==> src/rtl/segment_decoder_if.sv <==
// -----------------------------------------------------------------------------
// segment_decoder_if
// Bundles the scan request, the segment image and the scan results of
// segment_decoder.
//
// Handshake: `start` is a single-cycle request with no ready. It is taken
// only while the decoder is idle (busy == 0, state_dbg == IDLE); a request
// made while busy is dropped, not queued. Each accepted request produces
// exactly one `done` pulse unless reset intervenes. `result` and `error`
// are valid from the `done` cycle and hold until the next `done`.
//
// Signals
//   start      master->slave  scan request
//   segments   master->slave  64-bit display image, display i at [8i+7:8i]
//   busy       slave->master  scan in progress (SCAN and DONE states)
//   done       slave->master  one-cycle completion pulse
//   result     slave->master  decoded digits, nibble i = display i
//   error      slave->master  last scan held an unrecognised pattern
//   state_dbg  slave->master  current FSM state (0 IDLE, 1 SCAN, 2 DONE)
// -----------------------------------------------------------------------------
interface segment_decoder_if;
  logic        start;
  logic [63:0] segments;
  logic        busy;
  logic        done;
  logic [31:0] result;
  logic        error;
  logic [1:0]  state_dbg;

  modport master (
    output start, segments,
    input  busy, done, result, error, state_dbg
  );

  modport slave (
    input  start, segments,
    output busy, done, result, error, state_dbg
  );
endinterface

==> src/rtl/segment_decoder.sv <==
// -----------------------------------------------------------------------------
// segment_decoder
// Decodes the eight-display seven-segment image back into eight 4-bit digit
// codes. A scan snapshots the image on accept, decodes one display per cycle
// into a shadow register, and publishes result/error on entry to DONE so the
// output never shows a partially decoded scan.
//
// Digit codes: 0-9 for digits, 0xA for minus, 0xF for blank, 0xE for an
// unrecognised pattern (which also raises `error`). The dp bit is ignored.
//
// Ports
//   clock  rising-edge clock
//   reset  asynchronous, active-low reset
//   bus    segment_decoder_if.slave (start, segments, busy, done, result,
//          error, state_dbg)
//
// Optional feature: define SEG_DECODER_AUTO_EN to start a scan automatically
// whenever the image differs from the last accepted snapshot while idle.
// -----------------------------------------------------------------------------
module segment_decoder (
  input  logic               clock,
  input  logic               reset,
  segment_decoder_if.slave   bus
);

  typedef enum logic [1:0] {
    IDLE = 2'd0,
    SCAN = 2'd1,
    DONE = 2'd2
  } state_t;

  state_t      state_q, state_d;
  logic [2:0]  index_q;
  logic [63:0] snap_q;
  logic [31:0] shadow_q;
  logic [31:0] result_q;
  logic        err_acc_q;
  logic        error_q;

  logic        trigger;
  logic        accept;
  logic [6:0]  cur_pat;
  logic [3:0]  digit;
  logic        digit_bad;

  // Returns {bad, code}. Only segments g..a are examined.
  function automatic logic [4:0] decode(input logic [6:0] pat);
    logic [4:0] r;
    case (pat)
      7'h3F:   r = 5'h00;
      7'h06:   r = 5'h01;
      7'h5B:   r = 5'h02;
      7'h4F:   r = 5'h03;
      7'h66:   r = 5'h04;
      7'h6D:   r = 5'h05;
      7'h7D:   r = 5'h06;
      7'h07:   r = 5'h07;
      7'h7F:   r = 5'h08;
      7'h6F:   r = 5'h09;
      7'h40:   r = 5'h0A;
      7'h00:   r = 5'h0F;
      default: r = 5'h1E;
    endcase
    return r;
  endfunction

  // The snapshot doubles as the copy of the last accepted image, so the
  // auto-trigger compare needs no extra storage.
`ifdef SEG_DECODER_AUTO_EN
  assign trigger = bus.start | (bus.segments != snap_q);
`else
  assign trigger = bus.start;
`endif

  always_comb begin
    state_d = state_q;
    accept  = 1'b0;
    cur_pat = snap_q[{index_q, 3'b000} +: 7];
    {digit_bad, digit} = decode(cur_pat);
    case (state_q)
      IDLE: begin
        if (trigger) begin
          accept  = 1'b1;
          state_d = SCAN;
        end
      end
      SCAN: begin
        if (index_q == 3'd7) state_d = DONE;
      end
      DONE: begin
        state_d = IDLE;
      end
      default: state_d = IDLE;
    endcase
  end

  always_ff @(posedge clock or negedge reset) begin
    if (!reset) begin
      state_q   <= IDLE;
      index_q   <= 3'd0;
      snap_q    <= 64'd0;
      shadow_q  <= 32'd0;
      result_q  <= 32'd0;
      err_acc_q <= 1'b0;
      error_q   <= 1'b0;
    end else begin
      state_q <= state_d;
      if (accept) begin
        snap_q    <= bus.segments;
        index_q   <= 3'd0;
        err_acc_q <= 1'b0;
      end else if (state_q == SCAN) begin
        shadow_q[{index_q, 2'b00} +: 4] <= digit;
        err_acc_q <= err_acc_q | digit_bad;
        index_q   <= index_q + 3'd1;
        // Last display: publish directly, folding in the digit being
        // written to the shadow on this same edge.
        if (index_q == 3'd7) begin
          result_q <= {digit, shadow_q[27:0]};
          error_q  <= err_acc_q | digit_bad;
        end
      end
    end
  end

  assign bus.busy      = (state_q != IDLE);
  assign bus.done      = (state_q == DONE);
  assign bus.result    = result_q;
  assign bus.error     = error_q;
  assign bus.state_dbg = state_q;

endmodule

==> src/flat_wrapper.sv <==
// flat-port wrapper written by rule: the top's interface ports become plain ports
module segment_decoder_flat 
  (clock, reset, bus_start, bus_segments, bus_busy, bus_done, bus_result, bus_error, bus_state_dbg);
  segment_decoder_if bus_i ();
  input  logic clock;
  input  logic reset;
  input wire logic [$bits(bus_i.start)-1:0] bus_start;
  input wire logic [$bits(bus_i.segments)-1:0] bus_segments;
  output wire logic [$bits(bus_i.busy)-1:0] bus_busy;
  output wire logic [$bits(bus_i.done)-1:0] bus_done;
  output wire logic [$bits(bus_i.result)-1:0] bus_result;
  output wire logic [$bits(bus_i.error)-1:0] bus_error;
  output wire logic [$bits(bus_i.state_dbg)-1:0] bus_state_dbg;
  assign bus_i.start = bus_start;
  assign bus_i.segments = bus_segments;
  assign bus_busy = bus_i.busy;
  assign bus_done = bus_i.done;
  assign bus_result = bus_i.result;
  assign bus_error = bus_i.error;
  assign bus_state_dbg = bus_i.state_dbg;
  segment_decoder u_core (.clock(clock), .reset(reset), .bus(bus_i));
endmodule
==> config.mk <==
export PLATFORM = ihp-sg13g2
export DESIGN_NAME = segment_decoder_flat
export DESIGN_NICKNAME = d
export VERILOG_FILES = /design/src/rtl/segment_decoder_if.sv /design/src/rtl/segment_decoder.sv /design/src/flat_wrapper.sv
export SDC_FILE = /design/constraint.sdc
export NUM_CORES = 1
export LEC_CHECK = 0
export ABC_AREA = 1
export ABC_CLOCK_PERIOD_IN_PS = 1500
export BUFFER_PORTS_ARGS = -buffer_cell sg13g2_buf_2
export CAP_MARGIN = 0
export CELL_PAD_IN_SITES_DETAIL_PLACEMENT = 1
export CELL_PAD_IN_SITES_GLOBAL_PLACEMENT = 1
export CORE_MARGIN = 24
export CORE_UTILIZATION = 41
export DETAILED_ROUTE_END_ITERATION = 12
export GPL_TIMING_DRIVEN = 0
export HOLD_SLACK_MARGIN = 0.12
export PLACE_DENSITY = 0.78
export SLEW_MARGIN = 40
export SYNTH_ARGS = -nofsm -noshare
export SYNTH_HDL_FRONTEND = slang
export SYNTH_SLANG_ARGS = --single-unit
==> constraint.sdc <==
create_clock -name clock -period 1.5 [get_ports clock]
set_clock_uncertainty 0.2 [all_clocks]
set_input_delay 0.225 -clock clock [delete_from_list [all_inputs] [get_ports clock]]
set_output_delay 0.225 -clock clock [all_outputs]
set_load 0.005 [all_outputs]
==> metrics.md, run 1 <==
| Metric | Value |
|---|---|
| Outcome | `finished with violations` |
| Failing checks | `fanout limit, setup timing` |
| Sequential power share | `38.6%` |
| Combinational share of power | `36.0%` |
| 1st-iter DRT viols | `305` |
| DP Worst Slack | `-0.8831 ns` |
| Metal3 Use GR | `13.16%` |
| Ports | `104` |
| Post-synthesis xor/xnor area fraction | `0%` |
| RSZ-0062 raised after global routing | `true` |
| Gr ovfl total | `0` |
| Hold Vio Cnt, Final | `0` |
| GPL Wtd Cong | `0.5137` |
| Synth unique cells | `27` |
| Final Critical Period | `2.066 ns` |
| TritonCTS clock tree | `done` |
| DR vias/cell | `5.881` |
| Layout Nets | `973` |
| CTS Sinks | `123` |
| Switching Power | `4.956 mW` |
| GRT busiest layer | `Metal2` |
| CP Max Fanout | `8` |
| Crit path DAT | `2.10 ns` |
| R2r endpoint | `u_core.bus.error` |
| Compound-Gate Fraction of Synth Area | `5.192%` |
| TritonRoute pass-1 iters | `4` |
| Worst-Margin Slew | `0.3761 ns` |
| Final setup fails | `37` |
| Buffers from clock root to sink, at most | `3` |
| Drc violations | `0` |
| Worst hold endpoint | `u_core.snap_q[29]` |
| Area of the multi-input gates | `4166 µm²` |
| Final Cycle Share | `137.7%` |
| Max VDD drop | `0.01202 V` |
| Vias | `5,352` |
| Share of post-route cells with drive strength above 1 | `33.19%` |
| Largest family of logic cells by synthesized area | `simple AND/OR/NAND/NOR gates` |
| Highest Clock Rate | `0.4841 GHz` |
| Simple-gate share of the synthesized area | `20.36%` |
| Area Overhead vs Synth | `52.23%` |
| GRT Util Overall | `9.181%` |
| CTS buffer count | `49` |
| Post-synthesis sequential area ratio | `57.29%` |
| HP Class | `flop to flop` |
| Ys flop type | `dfrbpq_1` |
| Worst Setup Start Kind | `flop` |
| Share of the synthesized area in the top cell type | `57.29%` |
| Most numerous cell in the Yosys netlist | `dfrbpq_1` |
| Commonest cells post-synth | `dfrbpq_1, nor2_1, nand2_1, mux2_1, a21oi_1` |
| Die W | `208.2 µm` |
| Headroom to the max-slew limit | `85.00%` |
| Vias in the first global route | `5,663` |
| Syn nets | `646` |
| Sw Ratio | `27.93%` |
| CTS clk-pin slew, worst paths | `0.03 ns` |
| WHS Path Cells | `2` |
| Die Y-Extent | `208.2 µm` |
| WS Path Type | `flop to flop` |
| Clk pwr share | `25.3%` |
| Reg2Reg Launch Point | `u_core.index_q[0]` |
| # H-tree levels | `5` |
| Metal4 Resource Use GR | `0.01028%` |
| Number of synthesized register bits | `123` |
| Rows | `41` |
| Final core utilization | `64.64%` |
| Worst-Skew Late Latency | `0.38 ns` |
| Register-to-Register Setup Slack | `-0.57 ns` |
| Well Taps | `0` |
| Critical Path End Type | `flop` |
| Final Max Slew Viols | `0` |
| Fin Hold WS | `0.1146 ns` |
| Initial Util | `42.46%` |
| Hold path start | `u_core.snap_q[29]` |
| Initial antenna violation count | `0` |
| P per Cell Area | `1108 nW/µm²` |
| Total Power | `17.74 mW` |
| Port Buffers | `95` |
| Worst Slack Setup Final | `-0.5656 ns` |
| Reg2reg path depth | `20` |
| DP Wirelength | `18.51 mm` |
| Root buffer cell | `buf_8` |
| Total negative slack | `-15.02 ns` |
| Mapped Area | `10,520 µm²` |
| Static Leak | `617.3 nW` |
| ANT nets after route | `0` |
| Mux contribution to synthesized area | `11.39%` |
| Register Area | `6029 µm²` |
| Max-cap viol count | `0` |
| Max-fanout violation count | `1` |
| Post-synth top area cell | `dfrbpq_1` |
| Int Power | `12.79 mW` |
| Die area | `43,330 µm²` |
| Largest net degree at the start of global routing | `17` |
| Avg WL per Cell | `33.09 µm` |
| Metal2 Use GR | `24.86%` |
| Req. time, crit path | `1.54 ns` |
| Core ar. | `24,770 µm²` |
| Filler Cells Inserted | `1,472` |
| First-pass GRT wire length | `43.98 mm` |
| Avg Cell Area, Syn | `18.17 µm²` |
| Ranking of synthesized cells by area | `dfrbpq_1, mux2_1, nor2_1` |
| Synth Instances | `579` |
| Routed WL | `30.12 mm` |
| Synth warn | `1` |
| # diodes | `0` |
-- placed cells by master, fill, tap and decap left out --
| master | n |
|---|---|
| a21oi_1 | 37 |
| a21oi_2 | 17 |
| and2_1 | 2 |
| buf_1 | 54 |
| buf_16 | 23 |
| buf_2 | 108 |
| buf_4 | 8 |
| buf_8 | 54 |
| dfrbpq_1 | 121 |
| dfrbpq_2 | 2 |
| dlygate4sd3_1 | 103 |
| inv_1 | 40 |
| inv_2 | 7 |
| inv_4 | 4 |
| inv_8 | 1 |
| mux2_1 | 66 |
| nand2_1 | 59 |
| nand2_2 | 29 |
| nand2b_1 | 2 |
| nand3_1 | 34 |
| nand3b_1 | 1 |
| nor2_1 | 57 |
| nor2_2 | 35 |
| nor2b_1 | 24 |
| nor2b_2 | 9 |
| nor3_1 | 2 |
| nor3_2 | 5 |
| o21ai_1 | 5 |
| or3_1 | 1 |
-- what timing repair did --
| action | CTS | global route |
|---|---|---|
| hold endpoints to repair | 92 | 0 |
| hold buffers | 103 | 0 |
| endpoints found under the setup margin | 107 | 79 |
| pin swaps | 25 | 19 |
| resized for setup | 107 | 46 |
| setup buffers | 25 | 14 |
-- cell type report --
| cell class | instances | share of cell area (%) |
|---|---|---|
| timing repair buffer | 277 | 22.08 |
| multi-input combinational | 385 | 26.02 |
| clock buffer | 50 | 9.439 |
| sequential | 123 | 37.65 |
| clock inverter | 5 | 0.1700 |
| inverter | 47 | 1.892 |
| buffer | 23 | 2.742 |
-- worst max-delay path, cell delays in order (launching register included) --
cell,delay (ns)
dfrbpq_2,0.20
buf_16,0.08
nor2_2,0.13
buf_8,0.12
buf_16,0.08
a21oi_2,0.05
nor2b_2,0.11
inv_2,0.04
nand2_2,0.09
buf_1,0.10
nor2_2,0.07
nand2_1,0.12
nor2_2,0.08
nor2_2,0.05
nand2_2,0.04
nor2b_2,0.04
nand2_2,0.05
buf_2,0.07
nand2b_1,0.09
nand2_1,0.05
nand2_1,0.08
-- worst max-delay path by stage --
stage	startpoint	endpoint	slack, ns	cells after the start
floorplan	u_core.index_q[0]	u_core.shadow_q[10]	-0.12	15
global placement	reset	u_core.bus.result[16]	-0.64	1
detailed placement	u_core.index_q[2]	u_core.shadow_q[6]	-0.88	17
CTS	u_core.index_q[0]	u_core.shadow_q[18]	-0.41	17
global route	u_core.index_q[0]	u_core.bus.error	-0.66	20
finish	u_core.index_q[0]	u_core.bus.error	-0.57	20
-- flip-flops by register name, indices dropped and copies added (netlist names) --
name                  flops
u_core.err_acc_q          1
u_core.bus.result        32
u_core.bus.state_dbg      2
u_core.snap_q            56
u_core.index_q            3
u_core.bus.error          1
u_core.shadow_q          28
-- metrics by stage --
step | area [µm²] | std cells
after global routing | 16010 | 910
final | 16010 | 910
after global placement | 11400 | 674
after floorplan | 10540 | 579
after CTS | 15670 | 898
after detailed placement | 11700 | 715
-- cell families (layout without fill, tap and decap cells) --
kind of cell | Yosys count | count (layout)
mux | 66 | 66
compound gates | 59 | 59
simple gates | 260 | 260
flops | 123 | 123
buf+inv | 71 | 402
-- power groups by stage --
stage / logic (mW) / clock network (mW) / registers, mW
3_5_place_dp: 4.27 / 0 / 6.86
5_1_grt: 6.92 / 4.72 / 6.96
4_1_cts: 5.81 / 4.48 / 6.82
3_3_place_gp: 4.00 / 0 / 6.84
6_report: 6.40 / 4.49 / 6.85
2_1_floorplan: 2.92 / 0 / 6.68
-- per-layer routing --
metal / routed length (µm) / up-vias
Metal5: 0 / -
Metal4: 1100 / 0
Metal3: 11680 / 128
Metal1: - / 2648
Metal2: 17330 / 2576
(Power assumes the default switching activity.)
==> inputs of run 2 (changes only) <==
Settings changed: CORE_MARGIN 24 to unset.
==> metrics.md, run 2 (same netlist as run 1, synthesis figures left out) <==
| Metric | Value |
|---|---|
| Outcome | `finished with violations` |
| Failing checks | `fanout limit, setup timing` |
| Crit path DAT | `2.08 ns` |
| Share of post-route cells with drive strength above 1 | `35.78%` |
| Critical Path End Type | `flop` |
| Hold Vio Cnt, Final | `0` |
| ANT nets after route | `0` |
| Highest Clock Rate | `0.4910 GHz` |
| Buffers from clock root to sink, at most | `3` |
| Area Overhead vs Synth | `53.61%` |
| Routed WL | `30.72 mm` |
| Die Y-Extent | `195.2 µm` |
| Largest register by flop count | `u_core.snap_q` |
| Non-Filler Instances | `914` |
| RSZ-0062 raised after global routing | `true` |
| Layout Nets | `977` |
| Clk pwr share | `24.8%` |
| Fin Hold WS | `0.1194 ns` |
| Placed Instances | `714` |
| Static Leak | `656.8 nW` |
| GRT Util Overall | `10.19%` |
| Register Area | `6031 µm²` |
| Final Critical Period | `2.037 ns` |
| First-pass GRT wire length | `43.44 mm` |
| Area post-placement | `11,690 µm²` |
| Worst Setup Start Kind | `flop` |
| Root buffer cell | `buf_8` |
| Vias in the first global route | `5,594` |
| CTS Sinks | `123` |
| Gr ovfl total | `0` |
| Total Power | `18.07 mW` |
| Max-fanout violation count | `1` |
| Combinational share of power | `37.2%` |
| Avg WL per Cell | `33.61 µm` |
| Drc violations | `0` |
| Initial antenna violation count | `0` |
| DR vias/cell | `5.976` |
| DP Wirelength | `18.18 mm` |
| Most used cell along the critical path | `nor2_2` |
| WS Path Type | `flop to flop` |
| Core ar. | `25,380 µm²` |
| CTS buffer count | `49` |
| Final setup fails | `56` |
| Initial Util | `41.45%` |
| Well Taps | `0` |
| Worst-Margin Slew | `0.3592 ns` |
| Worst Slack Setup Final | `-0.5365 ns` |
| Filler Cells Inserted | `1,503` |
| Rows | `42` |
| Critical path, cell by cell | `buf_8 > nor2_2 > buf_8 > nand2_1 > o21ai_1 > buf_1 > nor2_1 > nor2_2 > buf_2 > nor2_2 > nand3_1 > nand3_1 > nor2_2 > nand2_2 > nand2_2 > buf_8 > nor2b_2 > nor2b_1` |
| # H-tree levels | `5` |
| Switching Power | `5.146 mW` |
| Die W | `195.2 µm` |
| Ports | `104` |
| Final Max Slew Viols | `0` |
| Commonest cells after routing, fill and taps aside | `dfrbpq_1, buf_2, dlygate4sd3_1` |
| Die area | `38,090 µm²` |
| Largest net degree at the start of global routing | `17` |
| Headroom to the max-slew limit | `85.68%` |
| Req. time, crit path | `1.54 ns` |
| Final Cell Area | `16,160 µm²` |
| TritonRoute pass-1 iters | `4` |
| P per Cell Area | `1119 nW/µm²` |
| Port Buffers | `95` |
| WHS Path Cells | `1` |
| Sequential power share | `38.1%` |
| Final Cycle Share | `135.8%` |
| TritonCTS clock tree | `done` |
| R2r endpoint | `u_core.shadow_q[26]` |
| Area of the multi-input gates | `4208 µm²` |
| Max VDD drop | `0.01685 V` |
| CTS clk-pin slew, worst paths | `0.03 ns` |
| CP startpoint | `u_core.index_q[1]` |
| Max-cap viol count | `0` |
| 1st-iter DRT viols | `387` |
| Worst-Skew Late Latency | `0.37 ns` |
| Slowest-stage cell, CP | `dfrbpq_2` |
| HP Class | `flop to flop` |
| GPL Wtd Cong | `0.5298` |
| Total negative slack | `-18.07 ns` |
| Reg2reg path depth | `18` |
| Crit path to | `u_core.shadow_q[26]` |
| Int Power | `12.93 mW` |
| Vias | `5,462` |
| Commonest non-fill, non-tap cell in the layout | `dfrbpq_1` |
| # diodes | `0` |
| Largest register FFs | `56` |
| Register-to-Register Setup Slack | `-0.54 ns` |
| Reg2Reg Launch Point | `u_core.index_q[1]` |
| CP Max Fanout | `8` |
| Slowest Stage Delay on Critical Path | `0.18 ns` |
| Sw Ratio | `28.47%` |
run 2: cell count changes in the layout (fill, tap and decap cells not counted), sizes merged:
| cell | delta |
|---|---|
| buf | +19 |
| dlygate4sd3 | -15 |
run 2: area by class of cell:
cell class | count | share of cell area (%)
clock inverters | 5 | 0.1684
plain buffers | 22 | 2.774
inverters | 47 | 1.965
clock buffers | 50 | 9.354
multi-input cells | 385 | 26.04
flip-flops and latches | 123 | 37.33
repair buffers | 282 | 22.37
run 2: per-stage QoR:
stage	util [%]	worst slack, ns
2_1_floorplan	-	-0.1196
3_3_place_gp	44.94	-0.6362
3_5_place_dp	46.08	-0.9081
4_1_cts	60.99	-0.4403
5_1_grt	63.67	-0.6554
6_report	63.67	-0.5365
run 2: what timing repair did:
item | 4_1_cts | 5_1_grt
pin swaps | 26 | 32
setup buffers | 34 | 27
resized for setup | 110 | 74
endpoints found under the setup margin | 107 | 96
endpoints found under the hold margin | 87 | 0
hold buffers | 88 | 0
run 2: worst min path at each step:
stage	startpoint	endpoint	slack (ns)
final	u_core.snap_q[56]	u_core.snap_q[56]	0.12
after global placement	u_core.shadow_q[18]	u_core.bus.result[18]	0.08
after global routing	u_core.shadow_q[9]	u_core.bus.result[9]	0.13
after detailed placement	u_core.shadow_q[16]	u_core.bus.result[16]	0.09
after CTS	u_core.shadow_q[15]	u_core.bus.result[15]	0.12
after floorplan	u_core.snap_q[29]	u_core.snap_q[29]	0.07
run 2: power by group through the flow:
stage	registers (mW)	clock network, mW	logic (mW)
after floorplan	6.68	0	2.92
after global placement	6.83	0	3.98
after detailed placement	6.86	0	4.27
after CTS	6.84	4.46	5.77
after global routing	6.98	4.66	7.22
final	6.88	4.48	6.72
run 2: worst max-delay path: cells and delay by family (launching register included):
kind	cells	cell delay, ns
AOI/OAI and AO/OA	1	0.09
buffers and inverters	5	0.53
DFF	1	0.18
and+or+nand+nor	12	0.91
run 2: routing by layer:
layer	routed length [µm]	track usage, %	part of all wire (%)
Metal2	18030	28.39	59
Metal3	11400	13.89	37
Metal4	1287	0.1970	4.2
Metal5	0	0	0
==> inputs of run 3 (changes only) <==
Settings changed: CELL_PAD_IN_SITES_DETAIL_PLACEMENT 1 to unset, CELL_PAD_IN_SITES_GLOBAL_PLACEMENT 1 to unset, CORE_UTILIZATION 41 to 45, PLACE_DENSITY 0.78 to 0.7, SETUP_SLACK_MARGIN set to 0.05.
==> metrics.md, run 3 (same netlist as run 1, synthesis figures left out) <==
| Metric | Value |
|---|---|
| Core ar. | `23,010 µm²` |
| First-pass GRT wire length | `39.72 mm` |
| Largest register FFs | `56` |
| Headroom to the max-slew limit | `88.05%` |
| HP Class | `flop to flop` |
| Hold Vio Cnt, Final | `0` |
| Die W | `187.9 µm` |
| Worst-Margin Slew | `0.2997 ns` |
| P per Cell Area | `1089 nW/µm²` |
| Worst Slack Setup Final | `-0.5136 ns` |
| DP Wirelength | `16.74 mm` |
| Total negative slack | `-14.26 ns` |
| Routed WL | `26.55 mm` |
| GPL Wtd Cong | `0.5243` |
| Gr ovfl total | `0` |
| Initial antenna violation count | `0` |
| RSZ-0062 raised after global routing | `true` |
| Crit path DAT | `2.04 ns` |
| Final setup fails | `34` |
| Largest register by flop count | `u_core.snap_q` |
| Fin Hold WS | `0.1159 ns` |
| Max-fanout violation count | `1` |
| Failing checks | `fanout limit, setup timing` |
| TritonCTS clock tree | `done` |
| DR WL Metal3 | `10.08 mm` |
| Register Area | `6029 µm²` |
| Total Power | `17.85 mW` |
| Final Max Slew Viols | `0` |
| Avg WL per Cell | `28.74 µm` |
| DR vias/cell | `5.893` |
| Max-cap viol count | `0` |
| Worst Setup Start Kind | `flop` |
| GRT Util Overall | `9.804%` |
| Initial Util | `45.72%` |
| Ports | `104` |
| DP Worst Slack | `-0.7997 ns` |
| Vias | `5,445` |
| Filler Cells Inserted | `916` |
| Share of post-route cells with drive strength above 1 | `32.36%` |
| Layout Nets | `987` |
| Highest Clock Rate | `0.4966 GHz` |
| Drc violations | `0` |
| Final Critical Period | `2.014 ns` |
| CP Max Fanout | `8` |
| Rows | `40` |
| Outcome | `finished with violations` |
| CTS buffer count | `49` |
| Die Y-Extent | `187.9 µm` |
| CTS clk-pin slew, worst paths | `0.03 ns` |
| Well Taps | `0` |
| Final Cycle Share | `134.2%` |
| 1st-iter DRT viols | `429` |
| Static Leak | `608.8 nW` |
| WS Path Type | `flop to flop` |
| Root buffer cell | `buf_8` |
| Buffers from clock root to sink, at most | `3` |
| ANT nets after route | `0` |
| Largest net degree at the start of global routing | `17` |
| Max VDD drop | `0.01750 V` |
| TritonRoute pass-1 iters | `4` |
| Vias in the first global route | `5,497` |
| Metal2 wire length | `14.67 mm` |
| Port Buffers | `95` |
| # diodes | `0` |
| Worst-Skew Late Latency | `0.36 ns` |
| Area Overhead vs Synth | `55.81%` |
| CTS Sinks | `123` |
| Die area | `35,300 µm²` |
| Commonest non-fill, non-tap cell in the layout | `dfrbpq_1` |
| Area of the multi-input gates | `4150 µm²` |
| Commonest cells after routing, fill and taps aside | `dfrbpq_1, dlygate4sd3_1, buf_2` |
| Critical Path End Type | `flop` |
| # H-tree levels | `5` |
| Req. time, crit path | `1.53 ns` |
| Metal4 routed WL | `1.699 mm` |
run 3: cell count changes in the layout (fill, tap and decap cells not counted), moves of 3 or more:
cell / previous run / this run
buf_2: 119 / 104
nor2_1: 55 / 58
buf_1: 57 / 60
nor2_2: 37 / 34
a21oi_2: 24 / 16
a21oi_1: 30 / 38
dlygate4sd3_1: 88 / 110
run 3: cell type report:
| class | instances | area share, % |
|---|---|---|
| Inverter | 47 | 1.949 |
| Clock buffer | 50 | 9.223 |
| Sequential cell | 123 | 36.79 |
| Buffer | 24 | 3.111 |
| Timing Repair Buffer | 290 | 23.44 |
| Multi-Input combinational cell | 385 | 25.32 |
| Clock inverter | 5 | 0.1661 |
run 3: where the power goes:
| part | total [mW] | switching [mW] | internal [mW] |
|---|---|---|---|
| registers | 6.80 | 0.481 | 6.32 |
| clock network | 4.46 | 1.29 | 3.17 |
| logic | 6.59 | 3.04 | 3.55 |
| total | 17.9 | 4.81 | 13.0 |
run 3: path summary, 6_finish.rpt:
| check | cells after the start | end | slack, ns | startpoint |
|---|---|---|---|---|
| min in group asynchronous | 3 | u_core.shadow_q[20] | 0.15 | reset |
| max reg2reg | 20 | u_core.shadow_q[6] | -0.51 | u_core.index_q[0] |
| min | 1 | u_core.bus.result[13] | 0.12 | u_core.bus.result[13] |
| min reg2reg | 1 | u_core.bus.result[13] | 0.12 | u_core.bus.result[13] |
| max | 20 | u_core.shadow_q[6] | -0.51 | u_core.index_q[0] |
| max in group asynchronous | 5 | u_core.snap_q[43] | 0.14 | reset |
run 3: metrics by stage:
stage	utilization, %	instances	cell area, µm²
5_1_grt	71.23	924	16390
4_1_cts	68.52	905	15760
3_5_place_dp	50.83	714	11690
3_3_place_gp	49.57	674	11400
6_report	71.23	924	16390
2_1_floorplan	-	579	10540
run 3: worst max-delay path, cell delays in order (launching register included):
cell and delay (ns):
dfrbpq_2 0.20, buf_16 0.08, inv_8 0.03, nor2_2 0.07, buf_8 0.09, buf_8 0.08, nand2_1 0.05, o21ai_1 0.07
nor2_2 0.10, buf_1 0.09, nor2_2 0.06, nand2_1 0.07, nor2_1 0.10, nand3_1 0.09, o21ai_1 0.08, buf_2 0.12
nor3_2 0.04, nand2_2 0.04, buf_8 0.09, nor2b_1 0.04, nor2b_1 0.08
run 3: per-layer routing:
layer / vias up / part of all wire, % / track usage, %
Metal1: 2691 / - / -
Metal2: 2525 / 55 / 26.54
Metal3: 218 / 38 / 13.75
Metal4: 11 / 6.4 / 0.4776
Metal5: - / 0.36 / 0
run 3: what timing repair did:
action,CTS,global route
hold buffers,110,0
pin swaps,31,21
setup buffers,26,20
gates resized for setup,99,67
endpoints found under the setup margin,111,116
hold endpoints to repair,98,0
